**src/rtl/alu_rs_if.sv**
```systemverilog
// Dispatch, CDB and issue bundle between the ALU reservation station and its neighbours.
// master = dispatch/CDB/ALU side, slave = the reservation station itself.
interface alu_rs_if #(
  parameter int ROB_WIDTH = 4
);
  logic                 in_valid;
  logic [4:0]           in_op;
  logic [31:0]          in_vj;
  logic [ROB_WIDTH-1:0] in_qj;
  logic                 in_qj_busy;
  logic [31:0]          in_vk;
  logic [ROB_WIDTH-1:0] in_qk;
  logic                 in_qk_busy;
  logic [ROB_WIDTH-1:0] in_rob_dest;
  logic [31:0]          in_true_jaddr;
  logic [31:0]          in_false_jaddr;
  logic                 full;

  logic                 cdb_valid;
  logic [ROB_WIDTH-1:0] cdb_rob;
  logic [31:0]          cdb_value;

  logic                 calc_enable;
  logic [31:0]          lhs;
  logic [31:0]          rhs;
  logic [4:0]           op;
  logic [ROB_WIDTH-1:0] rob_dep;
  logic [31:0]          true_jaddr;
  logic [31:0]          false_jaddr;

  modport master (
    output in_valid, in_op, in_vj, in_qj, in_qj_busy, in_vk, in_qk, in_qk_busy,
           in_rob_dest, in_true_jaddr, in_false_jaddr,
           cdb_valid, cdb_rob, cdb_value,
    input  full, calc_enable, lhs, rhs, op, rob_dep, true_jaddr, false_jaddr
  );

  modport slave (
    input  in_valid, in_op, in_vj, in_qj, in_qj_busy, in_vk, in_qk, in_qk_busy,
           in_rob_dest, in_true_jaddr, in_false_jaddr,
           cdb_valid, cdb_rob, cdb_value,
    output full, calc_enable, lhs, rhs, op, rob_dep, true_jaddr, false_jaddr
  );
endinterface

```
**src/rtl/alu_rs.sv**
```systemverilog
// Reservation station in front of the integer/branch ALU: holds ops until operands arrive, issues one per cycle.
// Optional RS_WAKEUP_BYPASS_EN lets an entry issue on the same edge its last operand appears on the CDB.
module alu_rs #(
  parameter int ROB_WIDTH = 4,
  parameter int RS_SIZE   = 8
) (
  input  logic      clk_in,
  input  logic      rst_in,
  input  logic      rdy_in,
  input  logic      clear,
  alu_rs_if.slave   rs
);
  localparam int IDX_W = (RS_SIZE > 1) ? $clog2(RS_SIZE) : 1;
  localparam int CNT_W = $clog2(RS_SIZE + 1);

  typedef struct packed {
    logic [4:0]           op;
    logic [31:0]          vj;
    logic [ROB_WIDTH-1:0] qj;
    logic                 qj_busy;
    logic [31:0]          vk;
    logic [ROB_WIDTH-1:0] qk;
    logic                 qk_busy;
    logic [ROB_WIDTH-1:0] rob_dest;
    logic [31:0]          true_jaddr;
    logic [31:0]          false_jaddr;
  } entry_t;

  entry_t               ent_q [RS_SIZE];
  entry_t               ent_d [RS_SIZE];
  logic [RS_SIZE-1:0]   valid_q, valid_d;
  logic [CNT_W-1:0]     count_q, count_d;

  logic                 calc_q, calc_d;
  logic [31:0]          lhs_q, lhs_d;
  logic [31:0]          rhs_q, rhs_d;
  logic [4:0]           op_q, op_d;
  logic [ROB_WIDTH-1:0] dep_q, dep_d;
  logic [31:0]          tja_q, tja_d;
  logic [31:0]          fja_q, fja_d;

  logic [RS_SIZE-1:0]   j_hit, k_hit, ready;
  logic                 issue_found, free_found, alloc;
  logic [IDX_W-1:0]     issue_idx, free_idx;
  logic                 full;
  logic                 new_j_hit, new_k_hit;
  entry_t               new_ent;

  assign full = (count_q == CNT_W'(RS_SIZE));

  // Per-entry CDB match and readiness, all on pre-edge state.
  always_comb begin
    for (int i = 0; i < RS_SIZE; i++) begin
      j_hit[i] = valid_q[i] & ent_q[i].qj_busy & rs.cdb_valid & (ent_q[i].qj == rs.cdb_rob);
      k_hit[i] = valid_q[i] & ent_q[i].qk_busy & rs.cdb_valid & (ent_q[i].qk == rs.cdb_rob);
`ifdef RS_WAKEUP_BYPASS_EN
      ready[i] = valid_q[i] & (~ent_q[i].qj_busy | j_hit[i]) & (~ent_q[i].qk_busy | k_hit[i]);
`else
      ready[i] = valid_q[i] & ~ent_q[i].qj_busy & ~ent_q[i].qk_busy;
`endif
    end
  end

  // Lowest-index ready entry and lowest-index free slot; scanning downward lets the lowest win.
  always_comb begin
    issue_found = 1'b0;
    issue_idx   = '0;
    free_found  = 1'b0;
    free_idx    = '0;
    for (int i = RS_SIZE - 1; i >= 0; i--) begin
      if (ready[i]) begin
        issue_found = 1'b1;
        issue_idx   = IDX_W'(i);
      end
      if (!valid_q[i]) begin
        free_found = 1'b1;
        free_idx   = IDX_W'(i);
      end
    end
  end

  assign alloc = rs.in_valid & ~full & free_found;

  // Incoming entry with dispatch-time CDB capture.
  always_comb begin
    new_j_hit           = rs.in_qj_busy & rs.cdb_valid & (rs.in_qj == rs.cdb_rob);
    new_k_hit           = rs.in_qk_busy & rs.cdb_valid & (rs.in_qk == rs.cdb_rob);
    new_ent.op          = rs.in_op;
    new_ent.vj          = new_j_hit ? rs.cdb_value : rs.in_vj;
    new_ent.qj          = rs.in_qj;
    new_ent.qj_busy     = rs.in_qj_busy & ~new_j_hit;
    new_ent.vk          = new_k_hit ? rs.cdb_value : rs.in_vk;
    new_ent.qk          = rs.in_qk;
    new_ent.qk_busy     = rs.in_qk_busy & ~new_k_hit;
    new_ent.rob_dest    = rs.in_rob_dest;
    new_ent.true_jaddr  = rs.in_true_jaddr;
    new_ent.false_jaddr = rs.in_false_jaddr;
  end

  // NOTE: every signal driven here gets a hold default first, so no path infers a latch.
  always_comb begin
    valid_d = valid_q;
    ent_d   = ent_q;
    count_d = count_q;
    calc_d  = calc_q;
    lhs_d   = lhs_q;
    rhs_d   = rhs_q;
    op_d    = op_q;
    dep_d   = dep_q;
    tja_d   = tja_q;
    fja_d   = fja_q;
    if (rdy_in) begin
      if (clear) begin
        valid_d = '0;
        count_d = '0;
        calc_d  = 1'b0;
      end else begin
        for (int i = 0; i < RS_SIZE; i++) begin
          if (j_hit[i]) begin
            ent_d[i].vj      = rs.cdb_value;
            ent_d[i].qj_busy = 1'b0;
          end
          if (k_hit[i]) begin
            ent_d[i].vk      = rs.cdb_value;
            ent_d[i].qk_busy = 1'b0;
          end
        end
        // Reading the woken copy gives the CDB value when the bypass readiness path fired.
        calc_d = issue_found;
        if (issue_found) begin
          lhs_d              = ent_d[issue_idx].vj;
          rhs_d              = ent_d[issue_idx].vk;
          op_d               = ent_d[issue_idx].op;
          dep_d              = ent_d[issue_idx].rob_dest;
          tja_d              = ent_d[issue_idx].true_jaddr;
          fja_d              = ent_d[issue_idx].false_jaddr;
          valid_d[issue_idx] = 1'b0;
        end
        if (alloc) begin
          ent_d[free_idx]   = new_ent;
          valid_d[free_idx] = 1'b1;
        end
        count_d = count_q + CNT_W'(alloc) - CNT_W'(issue_found);
      end
    end
  end

  // NOTE: sequential state uses non-blocking assignment so every register samples pre-edge values.
  always_ff @(posedge clk_in or negedge rst_in) begin
    if (!rst_in) begin
      valid_q <= '0;
      count_q <= '0;
      calc_q  <= 1'b0;
      lhs_q   <= '0;
      rhs_q   <= '0;
      op_q    <= 5'b11111;
      dep_q   <= '0;
      tja_q   <= '0;
      fja_q   <= '0;
    end else begin
      valid_q <= valid_d;
      count_q <= count_d;
      calc_q  <= calc_d;
      lhs_q   <= lhs_d;
      rhs_q   <= rhs_d;
      op_q    <= op_d;
      dep_q   <= dep_d;
      tja_q   <= tja_d;
      fja_q   <= fja_d;
    end
  end

  // NOTE: entry payload is not reset; it is only ever read behind its valid bit.
  always_ff @(posedge clk_in) begin
    ent_q <= ent_d;
  end

  assign rs.full        = full;
  assign rs.calc_enable = calc_q;
  assign rs.lhs         = lhs_q;
  assign rs.rhs         = rhs_q;
  assign rs.op          = op_q;
  assign rs.rob_dep     = dep_q;
  assign rs.true_jaddr  = tja_q;
  assign rs.false_jaddr = fja_q;
endmodule
```
**src/flat_wrapper.sv**
```systemverilog
// flat-port wrapper written by rule: the top's interface ports become plain ports
module alu_rs_flat 
#(
  parameter int ROB_WIDTH = 4,
  parameter int RS_SIZE   = 8
)
  (clk_in, rst_in, rdy_in, clear, rs_in_valid, rs_in_op, rs_in_vj, rs_in_qj, rs_in_qj_busy, rs_in_vk, rs_in_qk, rs_in_qk_busy, rs_in_rob_dest, rs_in_true_jaddr, rs_in_false_jaddr, rs_cdb_valid, rs_cdb_rob, rs_cdb_value, rs_full, rs_calc_enable, rs_lhs, rs_rhs, rs_op, rs_rob_dep, rs_true_jaddr, rs_false_jaddr);
  alu_rs_if #(.ROB_WIDTH(ROB_WIDTH)) rs_i ();
  input  logic clk_in;
  input  logic rst_in;
  input  logic rdy_in;
  input  logic clear;
  input wire logic [$bits(rs_i.in_valid)-1:0] rs_in_valid;
  input wire logic [$bits(rs_i.in_op)-1:0] rs_in_op;
  input wire logic [$bits(rs_i.in_vj)-1:0] rs_in_vj;
  input wire logic [$bits(rs_i.in_qj)-1:0] rs_in_qj;
  input wire logic [$bits(rs_i.in_qj_busy)-1:0] rs_in_qj_busy;
  input wire logic [$bits(rs_i.in_vk)-1:0] rs_in_vk;
  input wire logic [$bits(rs_i.in_qk)-1:0] rs_in_qk;
  input wire logic [$bits(rs_i.in_qk_busy)-1:0] rs_in_qk_busy;
  input wire logic [$bits(rs_i.in_rob_dest)-1:0] rs_in_rob_dest;
  input wire logic [$bits(rs_i.in_true_jaddr)-1:0] rs_in_true_jaddr;
  input wire logic [$bits(rs_i.in_false_jaddr)-1:0] rs_in_false_jaddr;
  input wire logic [$bits(rs_i.cdb_valid)-1:0] rs_cdb_valid;
  input wire logic [$bits(rs_i.cdb_rob)-1:0] rs_cdb_rob;
  input wire logic [$bits(rs_i.cdb_value)-1:0] rs_cdb_value;
  output wire logic [$bits(rs_i.full)-1:0] rs_full;
  output wire logic [$bits(rs_i.calc_enable)-1:0] rs_calc_enable;
  output wire logic [$bits(rs_i.lhs)-1:0] rs_lhs;
  output wire logic [$bits(rs_i.rhs)-1:0] rs_rhs;
  output wire logic [$bits(rs_i.op)-1:0] rs_op;
  output wire logic [$bits(rs_i.rob_dep)-1:0] rs_rob_dep;
  output wire logic [$bits(rs_i.true_jaddr)-1:0] rs_true_jaddr;
  output wire logic [$bits(rs_i.false_jaddr)-1:0] rs_false_jaddr;
  assign rs_i.in_valid = rs_in_valid;
  assign rs_i.in_op = rs_in_op;
  assign rs_i.in_vj = rs_in_vj;
  assign rs_i.in_qj = rs_in_qj;
  assign rs_i.in_qj_busy = rs_in_qj_busy;
  assign rs_i.in_vk = rs_in_vk;
  assign rs_i.in_qk = rs_in_qk;
  assign rs_i.in_qk_busy = rs_in_qk_busy;
  assign rs_i.in_rob_dest = rs_in_rob_dest;
  assign rs_i.in_true_jaddr = rs_in_true_jaddr;
  assign rs_i.in_false_jaddr = rs_in_false_jaddr;
  assign rs_i.cdb_valid = rs_cdb_valid;
  assign rs_i.cdb_rob = rs_cdb_rob;
  assign rs_i.cdb_value = rs_cdb_value;
  assign rs_full = rs_i.full;
  assign rs_calc_enable = rs_i.calc_enable;
  assign rs_lhs = rs_i.lhs;
  assign rs_rhs = rs_i.rhs;
  assign rs_op = rs_i.op;
  assign rs_rob_dep = rs_i.rob_dep;
  assign rs_true_jaddr = rs_i.true_jaddr;
  assign rs_false_jaddr = rs_i.false_jaddr;
  alu_rs #(.ROB_WIDTH(ROB_WIDTH), .RS_SIZE(RS_SIZE)) u_core (.clk_in(clk_in), .rst_in(rst_in), .rdy_in(rdy_in), .clear(clear), .rs(rs_i));
endmodule
```
**config.mk**
```make
export PLATFORM = asap7
export DESIGN_NAME = alu_rs_flat
export DESIGN_NICKNAME = d
export VERILOG_FILES = /design/src/rtl/alu_rs_if.sv /design/src/rtl/alu_rs.sv /design/src/flat_wrapper.sv
export SDC_FILE = /design/constraint.sdc
export NUM_CORES = 2
export LEC_CHECK = 0
export ABC_AREA = 1
export BUFFER_PORTS_ARGS = -buffer_cell BUFx2_ASAP7_75t_R
export CAP_MARGIN = 5
export CORE_ASPECT_RATIO = 1.75
export CORE_MARGIN = 1
export CORE_UTILIZATION = 50
export CORNER = TC
export CTS_CLUSTER_DIAMETER = 8
export DETAILED_ROUTE_END_ITERATION = 6
export MAX_ROUTING_LAYER = M5
export PLACE_DENSITY = 0.69
export SKIP_LAST_GASP = 1
export SLEW_MARGIN = 20
export SYNTH_ARGS = -nofsm -noshare
export SYNTH_HDL_FRONTEND = slang
export SYNTH_SLANG_ARGS = --single-unit
```
**constraint.sdc**
```tcl
# times in ps, capacitances in fF
create_clock -name clk_in -period 970 [get_ports clk_in]
set_clock_uncertainty 10 [all_clocks]
set_input_delay 97 -clock clk_in [delete_from_list [all_inputs] [get_ports clk_in]]
set_output_delay 97 -clock clk_in [all_outputs]
set_load 1 [all_outputs]
```
**asap7_excerpts/config.mk**
```make
# Some lines of asap7/config.mk
# The design's config.mk overrides what is set with ?=.
export DONT_USE_CELLS          = *x1p*_ASAP7* *xp*_ASAP7*
export DONT_USE_CELLS          += SDF* ICG*
export IO_PLACER_H             ?= M4
export IO_PLACER_V             ?= M5
export MIN_ROUTING_LAYER       ?= M2
export MIN_CLK_ROUTING_LAYER   ?= M4
export MAX_ROUTING_LAYER       ?= M7
```
**asap7_excerpts/tech.lef**
```lef
# Some lines of asap7/lef/asap7_tech_1x_201209.lef
LAYER M2
  TYPE ROUTING ;
  DIRECTION HORIZONTAL ;
  WIDTH 0.018 ;
  PITCH 0.045 0.036 ;
END M2
LAYER M3
  TYPE ROUTING ;
  DIRECTION VERTICAL ;
  PITCH 0.036 ;
  WIDTH 0.018 ;
END M3
LAYER M4
  TYPE ROUTING ;
  DIRECTION HORIZONTAL ;
  PITCH 0.048 ;
  WIDTH 0.024 ;
END M4
LAYER M5
  TYPE ROUTING ;
  DIRECTION VERTICAL ;
  PITCH 0.048 ;
  WIDTH 0.024 ;
END M5
LAYER M6
  TYPE ROUTING ;
  DIRECTION HORIZONTAL ;
  PITCH 0.064 ;
  WIDTH 0.032 ;
END M6
LAYER M7
  TYPE ROUTING ;
  DIRECTION VERTICAL ;
  PITCH 0.064 ;
  WIDTH 0.032 ;
  TYPE ROUTING ;
  DIRECTION VERTICAL ;
END M7
# Some lines of asap7/lef/asap7sc7p5t_28_R_1x_220121a.lef
SITE asap7sc7p5t
  CLASS CORE ;
  SIZE 0.054 BY 0.270 ;
END asap7sc7p5t
```
**asap7_excerpts/setRC.tcl**
```tcl
# Some lines of asap7/setRC.tcl
# Resistance in kohm and capacitance in fF, per um of wire. Final timing uses extracted values instead.
set_layer_rc -layer M2 -resistance 4.62311E-02 -capacitance 1.84542E-01
set_layer_rc -layer M3 -resistance 3.63251E-02 -capacitance 1.53955E-01
set_layer_rc -layer M4 -resistance 2.03083E-02 -capacitance 1.89434E-01
set_layer_rc -layer M5 -resistance 1.93005E-02 -capacitance 1.71593E-01
set_layer_rc -layer M6 -resistance 1.18619E-02 -capacitance 1.76146E-01
set_layer_rc -layer M7 -resistance 1.25311E-02 -capacitance 1.47030E-01
set_wire_rc -signal -resistance 3.23151E-02 -capacitance 1.73323E-01
set_wire_rc -clock -resistance 5.13971E-02 -capacitance 1.44549E-01
```
**asap7_excerpts/cells.lib**
```liberty
/* Parts of the Liberty data used for synthesis and timing (excerpt, values as in the source).
   Cells: for some kinds of gate, the type with the most total area after synthesis. Some cells of
   the worst setup path after synthesis are included. Delay tables are given for some arcs of that
   path. Of an arc's conditions, only those that set its delay on the path are kept. The other
   tables are samples, cut to their first index points. All files have the units and conditions of
   the first. Other cells, attributes and tables are omitted. */
/* asap7/lib/NLDM/asap7sc7p5t_AO_RVT_TT_nldm_211120.lib.gz */
library (asap7sc7p5t_AO_RVT_TT_nldm_211120) {
  delay_model : table_lookup;
  capacitive_load_unit (1,ff);
  leakage_power_unit : "1pW";
  time_unit : "1ps";
  voltage_unit : "1V";
  nom_temperature : 25;
  nom_voltage : 0.7;
  operating_conditions (PVT_0P7V_25C) {
    process : 1;
    temperature : 25;
    voltage : 0.7;
  }
  cell (AO21x1_ASAP7_75t_R) {
    area : 0.08748;
    leakage_power () {
      value : 121.333;
    }
    pin (Y) {
      direction : output;
      function : "(A1 * A2) + (B)";
    }
    pin (A1) {
      direction : input;
      capacitance : 0.556025;
    }
    pin (A2) {
      direction : input;
      capacitance : 0.57002;
    }
    pin (B) {
      direction : input;
      capacitance : 0.570737;
    }
  }
}
/* asap7/lib/NLDM/asap7sc7p5t_INVBUF_RVT_TT_nldm_220122.lib.gz */
library (asap7sc7p5t_INVBUF_RVT_TT_nldm_211120) {
  lu_table_template (delay_template_7x7_x1) {
    variable_1 : input_net_transition;
    variable_2 : total_output_net_capacitance;
  }
  cell (BUFx12f_ASAP7_75t_R) {
    area : 0.26244;
    pin (Y) {
      direction : output;
      function : "A";
      timing () {
        related_pin : "A";
        timing_sense : positive_unate;
        timing_type : combinational;
        cell_rise (delay_template_7x7_x1) {
          index_1 ("5, 10, 20, 40, 80, 160, 320");
          index_2 ("5.76, 11.52, 23.04, 46.08, 92.16, 184.32, 368.64");
          values ( \
            "15.1862, 17.7752, 22.2719, 30.6077, 46.8387, 79.0733, 143.455", \
            "16.961, 19.547, 24.0485, 32.4115, 48.6556, 80.9249, 145.258", \
            "20.194, 22.7676, 27.2723, 35.6106, 51.8465, 84.1, 148.491", \
            "25.062, 27.7024, 32.2982, 40.6709, 56.8764, 89.1262, 153.534", \
            "31.7529, 34.5034, 39.1339, 47.5545, 63.868, 96.2138, 160.479", \
            "40.5799, 43.5814, 48.4611, 56.9025, 73.1442, 105.411, 169.9", \
            "51.7309, 55.1891, 60.4784, 69.1332, 85.4139, 117.54, 181.874" \
          );
        }
      }
    }
    pin (A) {
      direction : input;
      capacitance : 2.34288;
    }
  }
}
/* asap7/lib/NLDM/asap7sc7p5t_OA_RVT_TT_nldm_211120.lib.gz */
library (asap7sc7p5t_OA_RVT_TT_nldm_211120) {
  lu_table_template (delay_template_7x7_x1) {
    variable_1 : input_net_transition;
    variable_2 : total_output_net_capacitance;
  }
  cell (OAI21x1_ASAP7_75t_R) {
    area : 0.11664;
    leakage_power () {
      value : 140.085;
    }
    pin (Y) {
      direction : output;
      function : "(!A1 * !A2) + (!B)";
      timing () {
        related_pin : "A2";
        timing_sense : negative_unate;
        timing_type : combinational;
        cell_rise (delay_template_7x7_x1) {
          index_1 ("5, 10, 20, 40, 80, 160, 320");
          index_2 ("0.72, 1.44, 2.88, 5.76, 11.52, 23.04, 46.08");
          values ( \
            "10.3322, 13.1683, 18.7966, 29.9517, 52.2451, 96.7766, 185.788", \
            "11.6909, 14.5349, 20.1832, 31.3675, 53.6559, 98.1501, 187.188", \
            "14.1583, 17.2087, 22.8561, 34.0502, 56.3046, 100.952, 189.98", \
            "17.7709, 21.4119, 27.9083, 39.3948, 61.8334, 106.403, 195.057", \
            "22.9054, 27.3503, 35.5232, 49.1045, 72.5953, 117.166, 206.036", \
            "29.9966, 36.0839, 46.4939, 63.1631, 91.4179, 138.746, 228.205", \
            "40.5997, 48.6266, 61.9226, 83.4973, 119.041, 175.968, 270.975" \
          );
        }
      }
    }
    pin (A1) {
      direction : input;
      capacitance : 1.1124;
    }
    pin (A2) {
      direction : input;
      capacitance : 0.952497;
    }
    pin (B) {
      direction : input;
      capacitance : 1.25069;
    }
  }
}
/* asap7/lib/NLDM/asap7sc7p5t_SEQ_RVT_TT_nldm_220123.lib */
library (asap7sc7p5t_SEQ_RVT_TT_nldm_220123) {
  power_lut_template (passive_power_template_7x1) {
    variable_1 : input_transition_time;
  }
  cell (DFFHQNx1_ASAP7_75t_R) {
    area : 0.2916;
    leakage_power () {
      value : 229.737;
    }
    pin (QN) {
      direction : output;
      function : "IQN";
    }
    pin (CLK) {
      direction : input;
      capacitance : 0.474736;
      internal_power () {
        when : "(!D * !QN)";
        fall_power (passive_power_template_7x1) {
          index_1 ("5, 10");
          values ( \
            "0.573837, 0.570405" \
          );
        }
      }
    }
    pin (D) {
      direction : input;
      capacitance : 0.558822;
    }
    ff (IQN,IQNN) {
      clocked_on : "CLK";
      next_state : "!D";
    }
  }
}
/* asap7/lib/NLDM/asap7sc7p5t_SIMPLE_RVT_TT_nldm_211120.lib.gz */
library (asap7sc7p5t_SIMPLE_RVT_TT_nldm_211120) {
  lu_table_template (delay_template_7x7_x1) {
    variable_1 : input_net_transition;
    variable_2 : total_output_net_capacitance;
  }
  cell (NOR2x1_ASAP7_75t_R) {
    area : 0.08748;
    leakage_power () {
      value : 82.0628;
    }
    pin (Y) {
      direction : output;
      function : "(!A * !B)";
    }
    pin (A) {
      direction : input;
      capacitance : 1.00136;
    }
    pin (B) {
      direction : input;
      capacitance : 1.01718;
    }
  }
  cell (XNOR2x1_ASAP7_75t_R) {
    area : 0.17496;
    pin (Y) {
      direction : output;
      function : "(A * B) + (!A * !B)";
      timing () {
        related_pin : "B";
        timing_sense : positive_unate;
        timing_type : combinational;
        when : "A";
        cell_rise (delay_template_7x7_x1) {
          index_1 ("5, 10, 20, 40, 80, 160, 320");
          index_2 ("0.72, 1.44, 2.88, 5.76, 11.52, 23.04, 46.08");
          values ( \
            "19.3658, 21.4455, 24.9626, 31.2122, 42.8839, 65.7244, 111.225", \
            "20.511, 22.589, 26.14, 32.3842, 44.0577, 66.9062, 112.406", \
            "22.8288, 24.8575, 28.4191, 34.6626, 46.3444, 69.1634, 114.738", \
            "26.5616, 28.6793, 32.3506, 38.7145, 50.4464, 73.3085, 118.831", \
            "32.2689, 34.4642, 38.1911, 44.6538, 56.5189, 79.5159, 125.016", \
            "40.1021, 42.4455, 46.3233, 52.9193, 64.8515, 87.8972, 133.835", \
            "50.396, 53.0835, 57.3346, 64.2145, 76.3749, 99.424, 145.03" \
          );
        }
      }
    }
    pin (A) {
      direction : input;
      capacitance : 1.51956;
    }
    pin (B) {
      direction : input;
      capacitance : 1.51635;
    }
  }
}
```
# The excerpt's cells in the synthesized netlist
# lib_cell n total_area_um2
set synth_cell_usage {}
lappend synth_cell_usage {DFFHQNx1 1176 342.922}
lappend synth_cell_usage {NOR2x1 1782 155.889}
lappend synth_cell_usage {OAI21x1 1228 143.234}
lappend synth_cell_usage {AO21x1 1240 108.475}
lappend synth_cell_usage {XNOR2x1 8 1.400}
lappend synth_cell_usage {BUFx12f 3 0.787}
lappend synth_cell_usage {{other types (37)} 4593 469.228}
lappend synth_cell_usage {total 10030 1221.935}

# Slew, load and delay along the worst setup path after synthesis
# OpenSTA, ideal clock, no wires.
dict set report synth_launch {
  path_type {input to register}
  input_arrival_ps 97.0
}
# lib_cell arc edges in_slew_ps load_fF arc_delay_ps t_out_ps
set synth_path_arcs {}
lappend synth_path_arcs {BUFx6f {A to Y} {rise to rise} 0.0 8.87 17.7 114.7}
lappend synth_path_arcs {BUFx12f {A to Y} {rise to rise} 17.3 11.25 21.8 136.4}
lappend synth_path_arcs {XNOR2x1 {B to Y} {rise to rise} 13.9 2.29 25.6 162.0}
lappend synth_path_arcs {NOR3x2 {C to Y} {rise to fall} 33.3 9.74 36.2 198.2}
lappend synth_path_arcs {NAND2x2 {B to Y} {fall to rise} 46.5 11.24 43.7 241.9}
lappend synth_path_arcs {BUFx12f {A to Y} {rise to rise} 62.3 19.33 34.6 276.5}
lappend synth_path_arcs {NAND2x2 {B to Y} {rise to fall} 21.6 2.04 11.8 288.4}
lappend synth_path_arcs {NAND2x2 {B to Y} {fall to rise} 13.5 1.98 12.6 300.9}
lappend synth_path_arcs {NOR2x1 {B to Y} {rise to fall} 17.9 1.10 12.7 313.6}
lappend synth_path_arcs {OAI21x1 {A1 to Y} {fall to rise} 18.2 0.95 15.4 329.1}
lappend synth_path_arcs {OAI21x1 {A2 to Y} {rise to fall} 18.2 0.95 11.5 340.6}
lappend synth_path_arcs {OAI21x1 {A2 to Y} {fall to rise} 18.7 0.56 13.2 353.8}
dict set report synth_capture {
  arrival_ps 353.8
  required_time_ps 936.7
  setup_slack_ps 582.9
}

==> run_results.csv <==
group,metric,value,unit
timing,worst_pin_slew,305,ps
global_routing,grt_pass1_vias,82800,
timing,fin_crit,750,ps
timing,setup_violations,0,
detailed_routing,antenna_left,0,
clock_network,tritoncts,"done",
global_routing,grt_most_used_layer,"M3",
synth,yosys_most_used_dff,"DFFHQNx1",
synth,yosysTopAreaCell,"DFFHQNx1",
global_routing,grt_usage,0.211,
critical_path,required,1048,ps
synth,netlist_area,1220,um2
detailed_routing,drtIter0Drc,1890,
synth,synth.top_cell.area_share,0.281,
timing,fmax,1.33,GHz
timing,fin_tns_setup,0,ps
global_routing,grt_pass1_wl,52600,um
global_routing,grt_max_degree,125,
global_routing,grtUsagem4,0.0420,
min_path,hold_class,"in -> async",
synth,seq_area_frac_synth,0.327,
place,port_buffers,327,
pwr,power,6.29,mW
synth,yosys_warnings,1,
layout,drive_above_1_share,0.153,
critical_path,start_kind,"flip-flop",
pwr,powerDensity,4890,nW/um2
place,dpl.hpwl,23800,um
die,core_region_area,2430,um2
clock_network,clkTransAtPathRegs,18,ps
pwr,p_leak,1150,nW
detailed_routing,drc,0,
clock_network,cts_made_buffers,82,
die,ioPinCount,328,
global_routing,grt_util_m2,0.318,
pwr,vdd_drop_max,3.25,mV
critical_path,end_kind,"flip-flop",
timing,rsz0062_at_grt,"no",
timing,post-route-period-util,0.773,
layout,antenna_cells,0,
global_routing,overflow,0,
place,place.gp.congestion,0.682,
flow_run,maxCapViolCount,0,
synth,avgSynthCellArea,0.122,um2
layout,fillers,12400,
detailed_routing,first_pass_iters,5,
clock_network,cts.sink_count,1326,
critical_path,path_class,"reg -> reg",
clock_network,worstSkewPairLatency,110,ps
clock_network,htree_num_levels,3,
timing,hold_viol,0,
timing,drv_slew,0,
detailed_routing,vias_per_cell,8.57,
synth,synth_area_leaders,"DFFHQNx1, NOR2x1, OAI21x1",
synth,ys_ff_latch,1326,
layout,final_nets,10200,
detailed_routing,wl_per_cell,3.48,um
synth,synthCells,10000,
detailed_routing,vias,91600,
clock_network,clock_path_buffers,3,
global_routing,grt_use_m3,0.367,
critical_path,cp.arrival,828,ps
die,rows,241,
synth,yosys.cell_types.count,43,
synth,ys_async_sr_fraction,0.113,
detailed_routing,wirelength,37200,um
die,die_area,2650,um2
status,status,"completed",
layout,areaGrowthSynthToFinish,5.15,%
clock_network,cts-root-buf,"BUFx16f",
critical_path,cp_max_fo,42,
die,die_h,67.4,um
timing,maxSlewHeadroom,0.0469,
die,start_util,0.503,
die,die_w,39.4,um
-- cells in the mapped netlist (21+ instances only) --
cell and instances:
OR3x1 74, NOR3x1 274, NAND2x2 24, XNOR2x2 31, NAND3x1 21, XOR2x2 44
INVx2 22, BUFx2 552, AOI21x1 347, DFFASRHQNx1 150, BUFx6f 53, NAND2x1 784
AND3x1 203, BUFx4f 28, NOR2x1 1782, OAI22x1 28, OAI21x1 1228, AO21x1 1240
INVx1 812, BUFx3 218, AND2x2 215, AO22x1 140, OA21x2 351, DFFHQNx1 1176
AO221x1 128
-- logic make-up after synthesis --
logic type / synth area share
AO/OA/AOI/OAI: 0.303
XOR/XNOR: 0.0110
adder cells (fa/ha/maj): 0.000167
buffers and inverters: 0.0915
flip-flops: 0.327
other: 0.0000358
AND/OR/NAND/NOR: 0.267
-- power by group --
| group | internal (mW) | total [mW] | switching [mW] |
|---|---|---|---|
| sequential | 2.23 | 2.44 | 0.206 |
| combinational | 0.898 | 2.16 | 1.26 |
| clock | 0.992 | 1.69 | 0.694 |
| total | 4.12 | 6.29 | 2.16 |
-- through the flow --
stage | hold WS (ps) | worst slack [ps] | cells | cell area, um2 | utilization
after floorplan | 40.1 | 583 | 10200 | 1230 | -
after global placement | 41.2 | 267 | 10400 | 1210 | 0.500
after detailed placement | 41.7 | 262 | 10400 | 1220 | 0.501
after CTS | 0.0282 | 255 | 10700 | 1280 | 0.526
after global routing | 16.3 | 228 | 10700 | 1280 | 0.529
final | 26.7 | 220 | 10700 | 1280 | 0.529
-- cell type report --
cell class | instances | area, um2 | area share
multi-input cells | 6977 | 710 | 0.553
clock buffers | 111 | 41.2 | 0.0320
flip-flops and latches | 1326 | 400 | 0.311
clock inverters | 42 | 9.97 | 0.00776
inverters | 842 | 37.9 | 0.0295
repair buffers | 642 | 61.5 | 0.0479
well taps | 603 | 17.6 | 0.0137
tie cells | 150 | 6.56 | 0.00511
-- per-layer routing --
metal  vias to the layer above  routed length [um]
M7                           -                   0
M6                           0                   0
M5                           0                2110
M4                         863                4410
M3                        6773               19600
M2                       51200               11100
M1                       32700                   -
-- sequential cells by signal, indices dropped and copies added, names as in the netlist, 5 cells and up --
signal	count
u_core.rs.op	5
u_core.rs.false_jaddr	32
u_core.rs.lhs	32
u_core.rs.true_jaddr	32
u_core.valid_q	8
u_core.rs.rhs	32
u_core.ent_q	1176
-- worst max-delay path, stage by stage, from the launching register on --
cell         delay [ps]
DFFASRHQNx1          84
INVx3                30
AO21x1               25
AOI21x1              12
OAI21x1              15
BUFx3                70
INVx3                89
NAND2x2             116
NOR2x1              119
BUFx6f               64
NOR2x1               21
AO21x1               20
-- timing repair --
action	in CTS	in global routing
setup endpoints to repair	0	0
hold endpoints to repair	565	0
gates resized for setup	0	0
hold buffers	122	0
setup buffers	0	0
-- cell usage in the layout (no fill, tap or decap), types with 44 or more instances in the layout --
cell type and n:
NOR2x1 1781, AO21x1 1240, OAI21x1 1228, DFFHQNx1 1176, INVx1 804, NAND2x1 784
BUFx2 456, OA21x2 351, AOI21x1 347, NOR3x1 274, AND2x2 215, AND3x1 203
DFFASRHQNx1 150, TIEHIx1 150, AO22x1 140, AO221x1 128, BUFx3 103, BUFx24 99
OR3x1 74, BUFx6f 54, XOR2x2 44
-- final timing paths --
| path | endpoint | cells past startpoint | slack (ps) | start |
|---|---|---|---|---|
| max reg2reg | u_core.ent_q[452]$_DFFE_PP_ | 11 | 220 | u_core.valid_q[6]$_DFFE_PN0P_ |
| max | u_core.ent_q[452]$_DFFE_PP_ | 11 | 220 | u_core.valid_q[6]$_DFFE_PN0P_ |
| max in group asynchronous | u_core.rs.op[4]$_DFFE_PN1P_ | 4 | 761 | rst_in |
| min | u_core.rs.lhs[14]$_DFFE_PN0P_ | 3 | 27 | rst_in |
| min in group clk_in | u_core.ent_q[348]$_DFFE_PP_ | 3 | 27 | rs_in_true_jaddr[22] |
| min reg2reg | u_core.ent_q[79]$_DFFE_PP_ | 1 | 42 | u_core.ent_q[79]$_DFFE_PP_ |
No activity file was read; power rests on OpenSTA's default activity.
